--- config.mk ---
export PLATFORM = ihp-sg13g2
export DESIGN_NAME = qtu_neighbor_table
export DESIGN_NICKNAME = d
export VERILOG_FILES = /design/src/rtl/qtu_neighbor_table.sv
export SDC_FILE = /design/constraint.sdc
export NUM_CORES = 2
export LEC_CHECK = 0
export BUFFER_PORTS_ARGS = -buffer_cell sg13g2_buf_2
export CORE_UTILIZATION = 40
export DETAILED_ROUTE_END_ITERATION = 10
export PLACE_DENSITY = 0.63
export SYNTH_ARGS = -nofsm -noshare
export SYNTH_HDL_FRONTEND = slang
export SYNTH_SLANG_ARGS = --single-unit
--- constraint.sdc ---
create_clock -name clk -period 26.2 [get_ports clk]
set_input_delay 2.62 -clock clk [delete_from_list [all_inputs] [get_ports clk]]
set_output_delay 2.62 -clock clk [all_outputs]
set_load 0.02 [all_outputs]
--- src/rtl/qtu_neighbor_table.sv ---
// Neighbour / known-cluster-head table updater: one en pulse scans for the packet source,
// updates or inserts it, then records the advertised cluster head if it is new.
module qtu_neighbor_table #(
    parameter int WORD_WIDTH = 16,
    parameter int MAX_NEIGHBORS = 16,
    parameter int MAX_CH = 8,
    parameter logic [2:0] PKT_DATA = 3'b101,
    localparam int NW = $clog2(MAX_NEIGHBORS),
    localparam int CW = $clog2(MAX_CH)
) (
    input  logic                  clk,
    input  logic                  nrst,
    input  logic                  en,
    input  logic [WORD_WIDTH-1:0] fSourceID,
    input  logic [WORD_WIDTH-1:0] fSourceHops,
    input  logic [WORD_WIDTH-1:0] fEnergyLeft,
    input  logic [WORD_WIDTH-1:0] fQValue,
    input  logic [WORD_WIDTH-1:0] fKnownCH,
    input  logic [2:0]            fPacketType,
    input  logic [NW-1:0]         rd_index,
    output logic [WORD_WIDTH-1:0] rd_id,
    output logic [WORD_WIDTH-1:0] rd_hops,
    output logic [WORD_WIDTH-1:0] rd_energy,
    output logic [WORD_WIDTH-1:0] rd_qvalue,
    input  logic [CW-1:0]         rd_ch_index,
    output logic [WORD_WIDTH-1:0] rd_ch,
    output logic [WORD_WIDTH-1:0] neighborCount,
    output logic [WORD_WIDTH-1:0] knownCHCount,
    output logic                  hit,
    output logic [NW-1:0]         hit_index,
    output logic                  busy,
    output logic                  done,
    output logic                  nb_overflow,
    output logic                  ch_overflow
);

    typedef enum logic [2:0] {IDLE, SCAN, UPD, INS, CHSCAN, CHINS, DONE} state_t;

    state_t state, next_state;

    logic [WORD_WIDTH-1:0] nb_id     [MAX_NEIGHBORS];
    logic [WORD_WIDTH-1:0] nb_hops   [MAX_NEIGHBORS];
    logic [WORD_WIDTH-1:0] nb_energy [MAX_NEIGHBORS];
    logic [WORD_WIDTH-1:0] nb_q      [MAX_NEIGHBORS];
    logic [WORD_WIDTH-1:0] ch_list   [MAX_CH];

    logic [WORD_WIDTH-1:0] src_id, src_hops, src_energy, src_q, src_ch;
    logic                  pkt_valid;
    logic [WORD_WIDTH-1:0] scan_idx;

    logic nb_end, nb_match, ch_end, ch_match;

    // Both scans share one index; it restarts at 0 before the CH scan.
    assign nb_end   = (scan_idx == neighborCount);
    assign nb_match = (nb_id[scan_idx[NW-1:0]] == src_id);
    assign ch_end   = (scan_idx == knownCHCount);
    assign ch_match = (ch_list[scan_idx[CW-1:0]] == src_ch);

    always_ff @(posedge clk or posedge nrst) begin
        if (nrst) state <= IDLE;
        else      state <= next_state;
    end

    // Invalid packets are filtered on the first SCAN cycle, once the fields are latched.
    always_comb begin
        next_state = state;
        case (state)
            IDLE:    if (en) next_state = SCAN;
            SCAN: begin
                if (!pkt_valid)    next_state = DONE;
                else if (nb_end)   next_state = INS;
                else if (nb_match) next_state = UPD;
            end
            UPD, INS: next_state = (src_ch == '0) ? DONE : CHSCAN;
            CHSCAN: begin
                if (ch_end)        next_state = CHINS;
                else if (ch_match) next_state = DONE;
            end
            CHINS:   next_state = DONE;
            DONE:    next_state = IDLE;
            default: next_state = IDLE;
        endcase
    end

    always_ff @(posedge clk or posedge nrst) begin
        if (nrst) begin
            for (int i = 0; i < MAX_NEIGHBORS; i++) begin
                nb_id[i]     <= '0;
                nb_hops[i]   <= '0;
                nb_energy[i] <= '0;
                nb_q[i]      <= '0;
            end
            for (int i = 0; i < MAX_CH; i++) ch_list[i] <= '0;
            src_id        <= '0;
            src_hops      <= '0;
            src_energy    <= '0;
            src_q         <= '0;
            src_ch        <= '0;
            pkt_valid     <= 1'b0;
            scan_idx      <= '0;
            neighborCount <= '0;
            knownCHCount  <= '0;
            hit           <= 1'b0;
            hit_index     <= '0;
            nb_overflow   <= 1'b0;
            ch_overflow   <= 1'b0;
        end else begin
            case (state)
                IDLE: begin
                    if (en) begin
                        src_id     <= fSourceID;
                        src_hops   <= fSourceHops;
                        src_energy <= fEnergyLeft;
                        src_q      <= fQValue;
                        src_ch     <= fKnownCH;
                        pkt_valid  <= (fPacketType == PKT_DATA) && (fSourceID != '0);
                    end
                    scan_idx <= '0;
                end
                SCAN: begin
                    if (!pkt_valid) hit <= 1'b0;
                    else if (!nb_end && !nb_match) scan_idx <= scan_idx + WORD_WIDTH'(1);
                end
                UPD: begin
                    nb_hops[scan_idx[NW-1:0]]   <= src_hops;
                    nb_energy[scan_idx[NW-1:0]] <= src_energy;
                    nb_q[scan_idx[NW-1:0]]      <= src_q;
                    hit       <= 1'b1;
                    hit_index <= scan_idx[NW-1:0];
                    scan_idx  <= '0;
                end
                INS: begin
                    hit <= 1'b0;
                    if (neighborCount < WORD_WIDTH'(MAX_NEIGHBORS)) begin
                        nb_id[neighborCount[NW-1:0]]     <= src_id;
                        nb_hops[neighborCount[NW-1:0]]   <= src_hops;
                        nb_energy[neighborCount[NW-1:0]] <= src_energy;
                        nb_q[neighborCount[NW-1:0]]      <= src_q;
                        hit_index     <= neighborCount[NW-1:0];
                        neighborCount <= neighborCount + WORD_WIDTH'(1);
                    end else begin
                        nb_overflow <= 1'b1;
                    end
                    scan_idx <= '0;
                end
                CHSCAN: begin
                    if (!ch_end && !ch_match) scan_idx <= scan_idx + WORD_WIDTH'(1);
                end
                CHINS: begin
                    if (knownCHCount < WORD_WIDTH'(MAX_CH)) begin
                        ch_list[knownCHCount[CW-1:0]] <= src_ch;
                        knownCHCount <= knownCHCount + WORD_WIDTH'(1);
                    end else begin
                        ch_overflow <= 1'b1;
                    end
                end
                default: ;
            endcase
        end
    end

    // Entries beyond the valid count always read back as zero.
    always_comb begin
        rd_id     = '0;
        rd_hops   = '0;
        rd_energy = '0;
        rd_qvalue = '0;
        rd_ch     = '0;
        if (WORD_WIDTH'(rd_index) < neighborCount) begin
            rd_id     = nb_id[rd_index];
            rd_hops   = nb_hops[rd_index];
            rd_energy = nb_energy[rd_index];
            rd_qvalue = nb_q[rd_index];
        end
        if (WORD_WIDTH'(rd_ch_index) < knownCHCount) rd_ch = ch_list[rd_ch_index];
    end

    assign busy = (state != IDLE);
    assign done = (state == DONE);

endmodule

==> reports/results.tsv <==
metric	value	unit
fin util	44.2	%
Post-Syn Instances	4189	
Post-CTS Hold Fix Bufs	0	
CTS tree	done	
Reg area	63200	um^2
top cells by area, synth	dfrbpq_1, mux2_1, mux4_1	
Final ANT Viol Nets	0	
initial drt markers	1643	
reg2reg setup slack	21.83	ns
RePlAce Congestion	0.488	
Tapcells	0	
Hold Fails Final Rpt	0	
DRC	0	
Crit-path slowest cell	buf_1	
flops & latches, synth	1291	
PwrDens	49.8	nW/um^2
CTS Buffer Depth	4	
DR vias	36500	
Max IR drop VDD	0.000790	V
max-fanout violation count	1	
clock latency on the worst-skew pair	0.45	ns
largest net degree at the start of global routing	17	
Top-Level Pins	214	
setup tns final	0	ns
Total GRT Usage	9.02	%
Final Slew Violations	0	
worst slack, placed	17.80	ns
count of different cell masters after synthesis	40	
Chip Width	571	um
total of max-cap violations	0	
number of global-route vias before repair	40600	
slowest stage delay, CP	0.40	ns
Buffers on Ports	213	
CTS Buf Count	211	
worst-path maximum fanout	8	
Required @ worst endpoint	23.58	ns
most frequent CP cell	buf_1	
CP Launch Type	input port	
Final setup viols	0	
Vias/cell	7.58	
Root Buffer	buf_16	
H-tree Lvls	5	
final net count	4904	
crit path cell chain	buf_2, buf_1, buf_1, buf_1, buf_1, buf_1, buf_1, buf_1, mux4_1, mux4_1, nor2b_1, buf_2	
Avg Cell Area, Syn	27.4	um^2
WL/cell	48.5	um
relative slew slack	59.0	%
post-synth design cell area	115000	um^2
failing checks	fanout limit	
status	finished with violations	
DIE AREA	326000	um^2
share of layout cells above drive strength 1	9.52	%
Pleak	10900	nW
CP Data Arrival Time	5.79	ns
synth warn	1	
CTS clock-pin slew for the worst setup and hold paths	0.02	ns
clock skew	0.0542	ns
worst slew pin tran	1.03	ns
WS Path Type	input port to output pin	
grt ovf	0	
Metal3 wire length	111	mm
FMAX	119	MHz
Syn-to-layout area delta	9.82	%
Metal2 WL	120	mm
DRT Pass-1 Iters	5	
Total Wirelength	234	mm
worst hold slack	0.245	ns
postcts setup bufs	0	
HPWL Detailed	171	mm
Placement Rows	141	
Non-Filler Instances	4813	
Post-Place Cells	4598	
first-pass GRT wire length	340	mm
core area	285000	um^2
number of antenna violations at the first check in global routing	2	
fillers	15600	
RSZ-0062 raised after global routing	false	
initial core utilization	40.3	%
Worst setup EP type	output pin	
Primary FF master, synth	dfrbpq_1	
post-synth top area cell	dfrbpq_1	
worst min path class	flop to flop	
post-synth top area share	55.1	%
Metal4 Wirelength	2.40	mm
Clock Sinks	1291	
Net Count, Synth	4282	
minimum clock period	8.41	ns
chip height	571	um
CTS-repair resized insts	0	
worst setup margin	17.79	ns
post-synthesis sequential area ratio	55.1	%
Tcrit/Tclk final	32.1	%
Multi-input gate area	45800	um^2
[where the power goes]
part           internal (mW)  total, mW  switching (mW)
clock                   1.19       1.81           0.611
combinational          0.587       1.08           0.496
sequential              3.19       3.39           0.198
[registers in the layout, summed over array words and instances (netlist names)]
register       count
src_q             16
pkt_valid          1
nb_overflow        1
scan_idx          16
nb_q             256
knownCHCount      16
ch_list          128
nb_id            256
neighborCount     16
nb_hops          256
ch_overflow        1
src_ch            16
hit                1
src_id            16
nb_energy        256
src_energy        16
hit_index          4
src_hops          16
state              3
[cell type report]
class	instances	share of cell area, %
diodes	1	0.00432
clock buffers	214	7.70
repair buffers	932	5.67
inverters	27	0.127
flip-flops and latches	1291	50.2
multi-input cells	2348	36.4
[critical path: cells and delay by family]
| kind | cells | cell delay (ns) |
|---|---|---|
| buf+inv | 9 | 2.53 |
| mux | 2 | 0.54 |
| simple gates | 1 | 0.09 |
[path summary, 6_finish.rpt]
path / to / cells after the start / from
worst min register to register: neighborCount[5] / 0 / neighborCount[5]
worst max-delay path: rd_hops[7] / 12 / rd_index[0]
min in group asynchronous: src_hops[12] / 2 / nrst
worst min-delay path: neighborCount[5] / 0 / neighborCount[5]
max in group asynchronous: nb_q[21] / 11 / nrst
worst max register to register: scan_idx[8] / 16 / scan_idx[1]
[per-stage QoR]
stage	cell area (um^2)	power (mW)
after floorplan	115000	4.45
after global placement	116000	4.48
after detailed placement	116000	4.49
after CTS	126000	6.29
after global routing	126000	6.48
final	126000	6.29
[cell usage after synthesis, drive strengths merged (14+ instances only)]
library cell  number
a22oi             24
mux2            1303
nor3              24
nor2b            100
inv               27
nand4             14
mux4             421
buf              523
xnor2             34
xor2              37
nand2             58
nand3             16
nand2b            33
dfrbpq          1291
and2              26
o21ai             55
nor2              82
nor4              30
a21oi             46
[metal layers]
| metal | GRT usage (%) | part of all wire (%) | up-vias |
|---|---|---|---|
| Metal5 | 0 | 0 | - |
| Metal4 | 0.0554 | 1.0 | 0 |
| Metal3 | 15.6 | 48 | 386 |
| Metal2 | 20.8 | 51 | 18000 |
| Metal1 | - | - | 18100 |
[logic make-up after synthesis]
family | after synthesis | synth area share, %
XOR/XNOR | 71 | 0.897
AO/OA/AOI/OAI | 145 | 1.27
multiplexers | 1724 | 34.6
AND/OR/NAND/NOR | 408 | 3.18
buffers and inverters | 550 | 5.00
flip-flops | 1291 | 55.1
[placed cells by master (no fill, tap or decap), types with 33 or more instances in the layout]
cell and n:
xor2_1 37, buf_2 213, nor2b_1 98, buf_16 214
mux2_1 1293, nor2_1 77, dfrbpq_1 1291, nand2b_1 33
nand2_1 55, a21oi_1 44, xnor2_1 34, buf_1 719
o21ai_1 55, mux4_1 421
Note: power is estimated with default switching activity, not from simulation.
